[config.mk]
export PLATFORM = ihp-sg13g2
export DESIGN_NAME = negate_rr_arbiter
export DESIGN_NICKNAME = d
export VERILOG_FILES = /design/src/rtl/negate_rr_arbiter.sv
export SDC_FILE = /design/constraint.sdc
export NUM_CORES = 1
export LEC_CHECK = 0
export ABC_CLOCK_PERIOD_IN_PS = 1600
export BUFFER_PORTS_ARGS = -buffer_cell sg13g2_buf_2
export CAP_MARGIN = 0
export CORE_AREA = 20 20 83 86
export DETAILED_ROUTE_END_ITERATION = 12
export DIE_AREA = 0 0 103 106
export PLACE_DENSITY = 0.68
export SYNTH_ARGS = -nofsm -noshare
export SYNTH_HDL_FRONTEND = slang
export SYNTH_SLANG_ARGS = --single-unit
[constraint.sdc]
create_clock -name clk -period 1.6 [get_ports clk]
set_input_delay 0.4 -clock clk [delete_from_list [all_inputs] [get_ports clk]]
set_output_delay 0.4 -clock clk [all_outputs]
set_load 0.02 [all_outputs]
[src/rtl/negate_rr_arbiter.sv]
// -----------------------------------------------------------------------------
// negate_rr_arbiter
//
// Shares one two's-complement negate / absolute-value datapath between R
// requesters. A round-robin arbiter picks one valid requester per cycle. Its
// operand is transformed and registered into a single-entry result slot. The
// slot is tagged with the requester id and an overflow flag.
//
// Ports:
//   clk        in   clock, rising edge active
//   rst_n      in   asynchronous active-low reset
//   req_valid  in   [R]    requester i presents an operand
//   req_data   in   [R*N]  operand of requester i in bits [i*N +: N]
//   req_abs    in   [R]    1 = absolute value, 0 = negate
//   req_ready  out  [R]    requester i's operand is accepted this cycle
//   res_valid  out         result slot holds a valid result
//   res_ready  in          consumer takes the result this cycle
//   res_data   out  [N]    result value
//   res_id     out  [IDW]  index of the requester that produced the result
//   res_ovf    out         operand was 100..0 and negation was applied
// -----------------------------------------------------------------------------
module negate_rr_arbiter #(
    parameter int N   = 4,
    parameter int R   = 4,
    parameter int IDW = $clog2(R)
) (
    input  logic             clk,
    input  logic             rst_n,
    input  logic [R-1:0]     req_valid,
    input  logic [R*N-1:0]   req_data,
    input  logic [R-1:0]     req_abs,
    output logic [R-1:0]     req_ready,
    output logic             res_valid,
    input  logic             res_ready,
    output logic [N-1:0]     res_data,
    output logic [IDW-1:0]   res_id,
    output logic             res_ovf
);

    localparam logic [N-1:0]   MIN_VAL = {1'b1, {(N-1){1'b0}}};
    localparam logic [N-1:0]   ONE_VAL = {{(N-1){1'b0}}, 1'b1};
    localparam logic [IDW-1:0] PTR_RST = IDW'(R - 1);

    typedef enum logic {
        EMPTY = 1'b0,
        FULL  = 1'b1
    } state_t;

    state_t          state_q, state_d;
    logic [N-1:0]    res_data_q, res_data_d;
    logic [IDW-1:0]  res_id_q, res_id_d;
    logic            res_ovf_q, res_ovf_d;
    logic [IDW-1:0]  ptr_q, ptr_d;

    logic [N-1:0]    op_arr [R];
    logic [R-1:0]    grant;
    logic [IDW-1:0]  grant_id;
    logic            grant_found;
    logic            slot_free;
    logic            transfer;

    logic [N-1:0]    sel_op;
    logic            sel_abs;
    logic            apply_neg;
    logic [N-1:0]    neg_val;
    logic [N-1:0]    result_val;
    logic            result_ovf;

    // A new result can be loaded while the current one drains.
    assign slot_free = (state_q == EMPTY) || res_ready;
    assign transfer  = grant_found && slot_free;

    generate
        for (genvar gi = 0; gi < R; gi++) begin : g_req
            assign op_arr[gi]    = req_data[gi*N +: N];
            assign req_ready[gi] = grant[gi] && slot_free;
        end
    endgenerate

    // Round-robin search starting just after the last granted requester.
    always_comb begin
        int             idx_int;
        logic [IDW-1:0] idx;
        grant       = '0;
        grant_id    = '0;
        grant_found = 1'b0;
        idx_int     = 0;
        idx         = '0;
        for (int k = 1; k <= R; k++) begin
            idx_int = (int'(ptr_q) + k) % R;
            idx     = idx_int[IDW-1:0];
            if (!grant_found && req_valid[idx]) begin
                grant_found = 1'b1;
                grant[idx]  = 1'b1;
                grant_id    = idx;
            end
        end
    end

    // Shared datapath: negate unless abs was asked for and the operand is
    // already non-negative. Negating the most negative value wraps onto itself.
    always_comb begin
        sel_op     = op_arr[grant_id];
        sel_abs    = req_abs[grant_id];
        apply_neg  = !sel_abs || sel_op[N-1];
        neg_val    = ~sel_op + ONE_VAL;
        result_val = apply_neg ? neg_val : sel_op;
        result_ovf = apply_neg && (sel_op == MIN_VAL);
    end

    // Slot control and payload next-state.
    always_comb begin
        state_d    = state_q;
        res_data_d = res_data_q;
        res_id_d   = res_id_q;
        res_ovf_d  = res_ovf_q;
        ptr_d      = ptr_q;

        case (state_q)
            EMPTY: begin
                if (transfer) begin
                    state_d = FULL;
                end
            end
            FULL: begin
                if (transfer) begin
                    state_d = FULL;
                end else if (res_ready) begin
                    state_d = EMPTY;
                end
            end
            default: state_d = EMPTY;
        endcase

        // Payload is only written on a transfer; a plain drain leaves the old
        // values in place and stalls leave everything untouched.
        if (transfer) begin
            res_data_d = result_val;
            res_id_d   = grant_id;
            res_ovf_d  = result_ovf;
            ptr_d      = grant_id;
        end
    end

    always_ff @(posedge clk or negedge rst_n) begin
        if (!rst_n) begin
            state_q    <= EMPTY;
            res_data_q <= '0;
            res_id_q   <= '0;
            res_ovf_q  <= 1'b0;
            ptr_q      <= PTR_RST;
        end else begin
            state_q    <= state_d;
            res_data_q <= res_data_d;
            res_id_q   <= res_id_d;
            res_ovf_q  <= res_ovf_d;
            ptr_q      <= ptr_d;
        end
    end

    assign res_valid = (state_q == FULL);
    assign res_data  = res_data_q;
    assign res_id    = res_id_q;
    assign res_ovf   = res_ovf_q;

endmodule

==> metrics, run 1 <==
Final TNS setup=0 ns; CP Max Fanout=8; n_diodes=0; Storage cell area=490 um^2; die area=10900 um^2; area of the multi-input gates=893 um^2; GP Congestion=0.576; routed wire length=between 3000 and 4000 um; Post-CTS Hold Fix Bufs=0; Rel. slew slack=92.4%; fillers=234; Leak=116 nW; Mean Syn Cell Area=approximately 17 um^2; top cells by area, synth=dfrbpq_1 (33%), mux4_1 (20%), mux2_1 (7.2%); post-synth top area share=32.5%; Slew @ Worst Pin=roughly 0.19 ns; crit share post-route=a little over nine tenths; unrepaired setup endpoints after global routing=no; Yosys reg bits=10; non-filler cells, final=roughly 150; Largest delay share family, worst path=buffers and inverters; Mapped Area=1510 um^2; Bufs and invs on worst path=4; worst hold path class=register to register; reg2reg setup slack=approximately 0.17 ns; Unique masters post-synth=24; vias in the first global route=a little under 900; Crit. Startpoint=req_valid[1]; Max Buffers Root-to-Sink=2; share of layout cells above drive strength 1=roughly 33%; startpoint types=input pin; height of the chip=106 um; pin count of the biggest net entering global routing=9; GRT Overall Usage=4.54%; num ports=39; Post-Synthesis Cells=just under 90; final hold vios=0; CTS tree=built; setup clock skew after layout=0.00273 ns; R2R Path Start=ptr_q[0]; final net count=roughly 180; Syn Nets=116; # Taps=0; ANT nets after route=0; cells on worst reg2reg path=10; max-fanout violation count=0; CTS H-tree depth=1; synthesis-to-layout area growth=37.3%; crit path cell chain=buf_2 > buf_2 > nand2_1 > o21ai_1 > a221oi_1 > buf_4 > buf_8 > mux4_1 > o21ai_1 > xnor2_1 > mux2_1; pwr dens=534 nW/um^2; GRT overflow=0; max-cap viol count=0; CORE AREA=between 3000 and 4000 um^2; part of the Yosys area used for sequential elements=between 30% and 40%; first drt pass iteration count=4; f_max=0.659 GHz; status=complete, no violations; post-place setup slack=-0.105 ns; Iteration-0 DRC Markers=21; number of synthesis warnings=1; critical path's slowest cell=a221oi_1; die width=103 um; CTS sink cnt=10; worst setup margin=0.0822 ns; DRC=0; Critical Path End=res_data[1]; via count=827; IR drop worst, VDD=2580 uV; min Tclk post-route=1.52 ns; CP max stage delay=around 0.17 ns; crit path DAT=1.55 ns; placed instance count=148; type of destination of the critical path=register; global-route wire length before repair=about 5500 um; CTS Buf Count=3; Slew Limit Fails=0; clock latency on the worst-skew pair=0.15 ns; CP required=1.64 ns; WS Path Type=input pin to register; Routed WL per cell=22.6 um; Worst-path clk slew=about 0.050 ns; Final setup viols=0; via/cell ratio=around 5.4; initial antenna violation count=0; WP depth=11; RR Endpoint=res_data[1]; initial core utilization=about 40%; DP Wirelength=3050 um; CTS Root Cell=buf_2; area leader, netlist=dfrbpq_1; IO Port Bufs=38; Rows=16
-- flip-flops by register name (all words and copies together), names as in the netlist --
name,count
ptr_q,2
res_data,4
res_id,2
res_ovf,1
res_valid,1
-- cell families (layout without fill, tap and decap cells) --
logic type | count (synthesis) | count (layout) | share of synthesized area (%)
mux | 15 | 15 | 28.8
xor+xnor | 2 | 2 | 1.93
compound gates | 18 | 18 | 11.8
simple gates | 29 | 29 | 16.7
flops | 10 | 10 | 32.5
buf+inv | 15 | 79 | 8.19
-- worst min-delay path by stage --
stage	cells after the start	endpoint	from	slack, ns
after floorplan	2	res_data[2]	res_data[2]	0.34
after global placement	2	res_data[2]	res_data[2]	0.30
after detailed placement	2	res_data[2]	res_data[2]	0.30
after CTS	2	res_data[2]	res_data[2]	0.31
after global routing	1	res_data[3]	res_data[3]	0.34
final	2	res_data[2]	res_data[2]	0.31
-- tightest hold or removal path, stage by stage, from the launching register on --
cell and delay [ns]:
dfrbpq_1 0.19, nor2_1 0.06, a21oi_1 0.03
-- area by class of cell --
cell class	count	share of cell area, %
inverters	11	2.89
repair buffers	65	28.9
clock buffers	3	1.32
flip-flops and latches	10	23.7
multi-input cells	64	43.2
-- layer usage --
| layer | global-route usage, % | wire length [um] |
|---|---|---|
| Metal2 | 12.5 | 1960 |
| Metal3 | 6.55 | 1460 |
| Metal4 | 0 | 43 |
| Metal5 | 0 | 0 |
-- power breakdown --
| part | switching (mW) | internal (mW) |
|---|---|---|
| logic | 0.233 | 0.322 |
| registers | 0.0283 | 0.439 |
| clock network | 0.0455 | 0.0372 |
| total | 0.307 | 0.798 |
-- timing repair --
item | in CTS | in global routing
setup buffers | 0 | 2
gates resized for setup | 0 | 2
setup endpoints to repair | 0 | 3
-- stage by stage --
stage | hold slack [ns] | instance area [um^2] | utilization, % | total power, mW
floorplan | 0.341 | 1510 | - | 0.834
global placement | 0.299 | 2010 | 53.3 | 1.01
detailed placement | 0.301 | 2010 | 53.3 | 1.02
CTS | 0.315 | 2040 | 54.0 | 1.10
global route | 0.337 | 2070 | 54.8 | 1.17
finish | 0.310 | 2070 | 54.8 | 1.11
-- synthesized netlist by cell type --
cell type,n
mux4_1,8
nor3_1,1
buf_2,1
mux2_2,1
inv_1,11
and2_1,1
xnor2_1,2
a221oi_1,2
a21o_1,1
nor2b_1,1
a21oi_1,10
nand2b_2,1
nand3_1,2
buf_1,1
mux2_1,6
nand2b_1,2
nor2_1,11
or2_2,1
dfrbpq_1,10
and3_1,2
o21ai_1,5
buf_8,2
nor2_2,2
nand2_1,5
-- placed cells by master, fill, tap and decap left out, types with 2 or more instances in the layout --
cell type / count
buf_2: 42
o21ai_1: 5
a221oi_1: 2
nand2_1: 5
mux2_1: 6
buf_8: 3
nand3_1: 2
inv_1: 11
nor2_1: 11
buf_1: 22
and3_1: 2
nor2_2: 2
dfrbpq_1: 10
a21oi_1: 10
mux4_1: 8
xnor2_1: 2
nand2b_1: 2
(Power assumes the default switching activity.)
==> inputs of run 2 (changes only) <==
--- a/config.mk
+++ b/config.mk
@@ -11,7 +11,9 @@
 export CORE_AREA = 20 20 83 86
 export DETAILED_ROUTE_END_ITERATION = 12
 export DIE_AREA = 0 0 103 106
+export GPL_TIMING_DRIVEN = 0
 export PLACE_DENSITY = 0.68
+export SLEW_MARGIN = 20
 export SYNTH_ARGS = -nofsm -noshare
 export SYNTH_HDL_FRONTEND = slang
 export SYNTH_SLANG_ARGS = --single-unit
==> run 2 against run 1 <==
Via count fell by 2.4%. Utilization rose by 0.87 points. Design area is 1.6% higher. Clock skew fell by 0.0022 ns. Count of clock-buffer cells in the layout unchanged. Global-route usage is 0.19 points lower. Flip-flop and latch count unchanged. Hold slack better by 0.0037 ns. Critical endpoint is now res_data[3].
==> metrics, run 2 (synthesis gave the netlist of run 1 again) <==
status=complete, no violations; Int Pwr=0.812 mW (+1.7%); Worst-path clk slew=0.05 ns (about the same); R2R Path Start=ptr_q[1]; unrepaired setup endpoints after global routing=yes; GP Congestion=0.579 (+0.52%); CP Max Fanout=8 (unchanged); n_diodes=0 (unchanged); RR Endpoint=res_data[3]; pin count of the biggest net entering global routing=9 (unchanged); final hold vios=0 (unchanged); die width=103 um (unchanged); # Taps=0 (unchanged); Slew @ Worst Pin=0.228 ns (+0.0375 ns); CTS H-tree depth=1 (unchanged); vias in the first global route=851 (-4.7%); startpoint types=input pin; cells on worst reg2reg path=10 (unchanged); GRT overflow=0 (unchanged); Rows=16 (unchanged); IR drop worst, VDD=4510 uV (+75%); final net count=174 (-4.4%); CTS tree=built; first drt pass iteration count=4 (unchanged); most frequent cells in the layout=buf_2 (41), buf_1 (12), inv_1 (11); setup clock skew after layout=0.000493 ns (-0.00224 ns); crit path cell chain=buf_16 > nor2_2 > nor2_2 > a221oi_1 > buf_8 > buf_16 > mux4_1 > nand2b_2 > mux2_1 > mux2_1; CP max stage delay=0.24 ns (+0.07 ns); share of layout cells above drive strength 1=38.6% (+5.3 points); CTS Buf Count=3 (unchanged); Gate power share=50.4% (+0.2 points); type of destination of the critical path=register; register share of total power=42.2% (about the same); CTS sink cnt=10 (unchanged); DP Wirelength=2890 um (-5.2%); clock latency on the worst-skew pair=0.15 ns (about the same); pwr dens=536 nW/um^2 (+0.23%); height of the chip=106 um (unchanged); Slew Limit Fails=0 (unchanged); Leak=119 nW (+3.1%); WHS=0.313 ns (+0.00373 ns); Iteration-0 DRC Markers=27 (+29%); num ports=39 (unchanged); IO Port Bufs=38 (unchanged); fin util=55.7% (+0.87 points); GRT Overall Usage=4.34% (-0.19 points); crit share post-route=98.2% (+3.4 points); DRC=0 (unchanged); CORE AREA=3770 um^2 (unchanged); reg2reg setup slack=0.04 ns (-0.13 ns); Max Buffers Root-to-Sink=2 (unchanged); routed wire length=3490 um (+0.75%); crit path DAT=1.61 ns (+0.06 ns); CP required=1.64 ns (about the same); switching share of total power=27.9% (+0.11 points); f_max=0.636 GHz (-3.4%); via count=807 (-2.4%); Rel. slew slack=90.9% (-1.5 points); min-delay src=res_id[0]; max reg flops=4 (unchanged); WP depth=10 (-1); most common cell after layout, fill and taps aside=buf_2; worst hold path class=register to register; max-fanout violation count=0 (unchanged); Hold EP=res_id[0]; ANT nets after route=0 (unchanged); CTS Root Cell=buf_2; WS Path Type=input pin to register; Final setup viols=0 (unchanged); via/cell ratio=5.57 (+3.0%); die area=10900 um^2 (unchanged); max-cap viol count=0 (unchanged); Hold Path Cell Cnt=2 (unchanged); Net Switching=0.314 mW (+2.2%); critical path's slowest cell=a221oi_1; initial core utilization=39.9% (unchanged); initial antenna violation count=0 (unchanged); clock power share=7.4% (about the same); synthesis-to-layout area growth=39.5%; Routed WL per cell=24.0 um (+6.3%); fillers=214 (-8.5%); min Tclk post-route=1.57 ns (+0.0540 ns); global-route wire length before repair=5300 um (-4.4%); Largest delay share family, worst path=multiplexers; Bufs and invs on worst path=3 (-1)
==> run 2: how the worst max path moves through the flow <==
| stage | startpoint | endpoint | slack, ns |
|---|---|---|---|
| floorplan | req_valid[1] | res_data[3] | 0.03 |
| global placement | req_valid[1] | res_data[3] | -0.17 |
| detailed placement | req_valid[1] | res_data[3] | -0.54 |
| CTS | req_valid[1] | res_data[3] | 0.002 |
| global route | req_valid[1] | res_data[1] | -0.05 |
| finish | req_valid[1] | res_data[3] | 0.03 |
==> run 2: layout make-up <==
cell class	count	area [um^2]	share of cell area, %
plain buffers	4	63.5	3.02
clock buffers	3	27.2	1.30
inverters	11	59.9	2.85
multi-input cells	64	900	42.8
flip-flops and latches	10	492	23.4
repair buffers	53	559	26.6
==> run 2: power by group through the flow <==
stage          Clock (mW)  Sequential [mW]  Combinational [mW]
6_report           0.0837            0.474               0.567
5_1_grt            0.0925            0.483               0.606
4_1_cts            0.0863            0.475               0.532
3_5_place_dp            0            0.479               0.509
3_3_place_gp            0            0.476               0.487
2_1_floorplan           0            0.508               0.326
==> run 2: per-stage QoR <==
stage	power, mW	setup TNS, ns	cells	worst slack [ns]	area, um^2
after floorplan	0.834	0	89	0.0308	1510
after global placement	0.963	-0.486	127	-0.172	1850
after detailed placement	0.988	-2.27	132	-0.545	1890
after CTS	1.09	0	139	0.00242	1970
after global routing	1.18	-0.159	145	-0.0536	2100
final	1.13	0	145	0.0282	2100
==> run 2: timing repair <==
action | in CTS | in global routing
endpoints found under the setup margin | 5 | 4
endpoints found under the hold margin | 0 | 0
hold buffers | 0 | 0
setup buffers | 4 | 6
pin swaps | 2 | 5
gates resized for setup | 6 | 11
==> run 2: worst register-to-register path: cells and delay by family, from the launching register on <==
family                 cells  stage delay, ns
multiplexers               3            0.46
buffers and inverters      4            0.39
AO/OA/AOI/OAI              1            0.24
flip-flops                 1            0.20
AND/OR/NAND/NOR            2            0.16
==> run 2: per-layer routing <==
layer   wire (um)  up-vias  part of all wire (%)  global-route usage [%]
Metal2       2010      359                    58                    12.1
Metal5          0        -                     0                       0
Metal4         28        0                  0.80                       0
Metal3       1450        8                    42                    6.19
Metal1          -      440                     -                       -
==> inputs of run 3 (changes only) <==
--- a/config.mk
+++ b/config.mk
@@ -5,14 +5,15 @@
 export SDC_FILE = /design/constraint.sdc
 export NUM_CORES = 1
 export LEC_CHECK = 0
+export ABC_AREA = 1
 export ABC_CLOCK_PERIOD_IN_PS = 1600
 export BUFFER_PORTS_ARGS = -buffer_cell sg13g2_buf_2
 export CAP_MARGIN = 0
-export CORE_AREA = 20 20 83 86
+export CORE_MARGIN = 20
+export CORE_UTILIZATION = 45
 export DETAILED_ROUTE_END_ITERATION = 12
-export DIE_AREA = 0 0 103 106
 export GPL_TIMING_DRIVEN = 0
-export PLACE_DENSITY = 0.68
+export PLACE_DENSITY = 0.78
 export SLEW_MARGIN = 20
 export SYNTH_ARGS = -nofsm -noshare
 export SYNTH_HDL_FRONTEND = slang
==> run 3 against run 2 <==
The run now ends with setup timing unresolved. Sequential share of layout area decreased by 5.1 points. Hold slack worse by 0.011 ns. Synthesized cell count rose by 82%. Register-to-register slack got worse by 0.16 ns. Highest routed layer is now Metal5. Global-route usage increased by 2.0 points. First-iteration DRC count grew to 5.1 times the previous value. Design area increased by 28%. Non-clock buffer count grew 18. Clock skew about the same. Utilization increased by 14 points. Wire length grew 46%.
==> metrics, run 3 <==
area of the multi-input gates=1250 um^2 (+39%); CTS tree=built; critical path's slowest cell=dfrbpq_2; CTS sink cnt=10 (unchanged); min Tclk post-route=1.76 ns (+0.188 ns); crit share post-route=110% (+12 points); top cells by area, synth=dfrbpq_1 (26%), nand2_1 (13%), nand3_1 (12%); Slew @ Worst Pin=0.272 ns (+0.0442 ns); Metal3 Track Usage GR=9.45% (+3.3 points); ANT nets after route=0 (unchanged); # Taps=0 (unchanged); post-route cell area=2690 um^2 (+28%); Rel. slew slack=89.1% (-1.8 points); most frequent cells in the layout=buf_2 (43), nand2_2 (28), buf_1 (25); GR Util Metal4=0% (unchanged); fillers=201 (-6.1%); violated checks=setup timing; GP Congestion=0.596 (+3.0%); Unique masters post-synth=22 (-8.3%); max-cap viol count=0 (unchanged); clock latency on the worst-skew pair=0.16 ns (about the same); unrepaired setup endpoints after global routing=yes; die area=10900 um^2 (-0.45%); WHS=0.303 ns (-0.0107 ns); Metal2 usage=16.9% (+4.8 points); Worst-path clk slew=0.05 ns (about the same); crit path DAT=1.36 ns (-0.25 ns); Rows=16 (unchanged); DP Wirelength=3660 um (+27%); share of layout cells above drive strength 1=44.3% (+5.6 points); worst setup margin=-0.160 ns (-0.188 ns); Routed WL per cell=21.6 um (-9.9%); crit path cell chain=buf_16 > buf_1 > nand3_1 > nand2_2 > nor2_2 > and2_2 > nand3_1 > a21oi_2 > buf_8; CP required=1.20 ns (-0.44 ns); post-synth top area share=26.4% (-6.2 points); vias in the first global route=1278 (+50%); via count=1342 (+66%); first drt pass iteration count=4 (unchanged); f_max=0.568 GHz (-11%); DP Area=2250 um^2 (+19%); number of synthesis warnings=1 (unchanged); via/cell ratio=5.71 (+2.6%); CTS Root Cell=buf_2; reg2reg setup slack=-0.12 ns (-0.16 ns); Storage cell area=492 um^2 (unchanged); Mean Syn Cell Area=11.5 um^2 (-32%); Iteration-0 DRC Markers=137 (+410%); most used cell, CP=nand3_1; Yosys reg bits=10 (unchanged); Final setup viols=8 (+8); type of destination of the critical path=output port; Mapped Area=1860 um^2 (+23%); Post-Synthesis Cells=162 (+82%); most common flop cell mapped by yosys=dfrbpq_1; initial antenna violation count=0 (unchanged); height of the chip=104 um (-1.6%); Syn Nets=189 (+63%); max-fanout violation count=0 (unchanged); WS Path Type=register to output port; worst hold path class=register to register; DRC=0 (unchanged); startpoint types=register; CP max stage delay=0.22 ns (-0.02 ns); status=finished, violations left; GRT overflow=0 (unchanged); top cells by count, synth=nand2_1 (34), nand3_1 (24), nand2_2 (17), nor2_1 (15), inv_1 (14); setup clock skew after layout=0.000777 ns (+0.000285 ns); global-route wire length before repair=7750 um (+46%); CORE AREA=3860 um^2 (+2.3%); Slew Limit Fails=0 (unchanged); pin count of the biggest net entering global routing=9 (unchanged); part of the Yosys area used for sequential elements=26.4% (-6.2 points); routed wire length=5090 um (+46%); synthesis-to-layout area growth=44.6%; Max Buffers Root-to-Sink=2 (unchanged); initial core utilization=48.1% (+8.2 points); post-place setup slack=-0.487 ns (+0.0573 ns); num ports=39 (unchanged); CTS Buf Count=3 (unchanged); area leader, netlist=dfrbpq_1; gr busiest metal=Metal2; IO Port Bufs=38 (unchanged); die width=104 um (+1.2%); CP Max Fanout=7 (-1); CTS H-tree depth=1 (unchanged); final net count=264 (+52%); cell with the most instances after synthesis=nand2_1; n_diodes=0 (unchanged); final hold vios=0 (unchanged); most common cell after layout, fill and taps aside=buf_2; max reg flops=4 (unchanged); GRT Overall Usage=6.33% (+2.0 points)
run 3: critical path: cells and delay by family, from the launching register on:
family | cells | cell delay (ns)
AOI/OAI and AO/OA | 1 | 0.11
buffers and inverters | 3 | 0.27
DFF | 1 | 0.22
and+or+nand+nor | 5 | 0.62
run 3: cell families (layout without fill, tap and decap cells):
group | count (synthesis) | count (layout) | share of synthesized area (%)
flip-flops | 10 | 10 | 26.4
buffers and inverters | 21 | 94 | 11.0
AND/OR/NAND/NOR | 110 | 110 | 51.7
AO/OA/AOI/OAI | 21 | 21 | 10.9
run 3: layer usage:
metal | wire (um) | vias up
Metal1 | - | 679
Metal5 | 16 | -
Metal3 | 2150 | 48
Metal2 | 2740 | 607
Metal4 | 178 | 8
run 3: area by class of cell:
type	count	share of cell area [%]
timing repair buffer	71	26.5
buffer	4	3.78
clock buffer	3	1.01
inverter	16	3.71
multi-input combinational	131	46.7
sequential	10	18.3
run 3: path summary, 6_finish.rpt:
path	start	cells past startpoint	end
setup / recovery	ptr_q[0]	9	req_ready[3]
hold / removal	res_data[2]	2	res_data[2]
setup reg to reg	ptr_q[0]	18	res_ovf
hold reg to reg	res_data[2]	2	res_data[2]
max in group asynchronous	rst_n	2	res_data[1]
min in group asynchronous	rst_n	1	res_valid
run 3: timing repair:
action                                  4_1_cts  5_1_grt
hold buffers                                  0        0
hold endpoints to repair                      0        0
endpoints found under the setup margin       13       13
pin swaps                                    19       18
setup buffers                                14       14
gates resized for setup                      35       11
run 3: through the flow:
step | cells | setup TNS, ns | utilization [%]
2_1_floorplan | 162 | -0.00165 | -
3_3_place_gp | 200 | -1.11 | 57.0
3_5_place_dp | 206 | -3.16 | 58.2
4_1_cts | 222 | -0.817 | 66.5
5_1_grt | 235 | -1.82 | 69.6
6_report | 235 | -0.905 | 69.6
Power of run 3 is not shown: default switching activity piles up to over one toggle a cycle in this logic, so the estimate is an artifact.
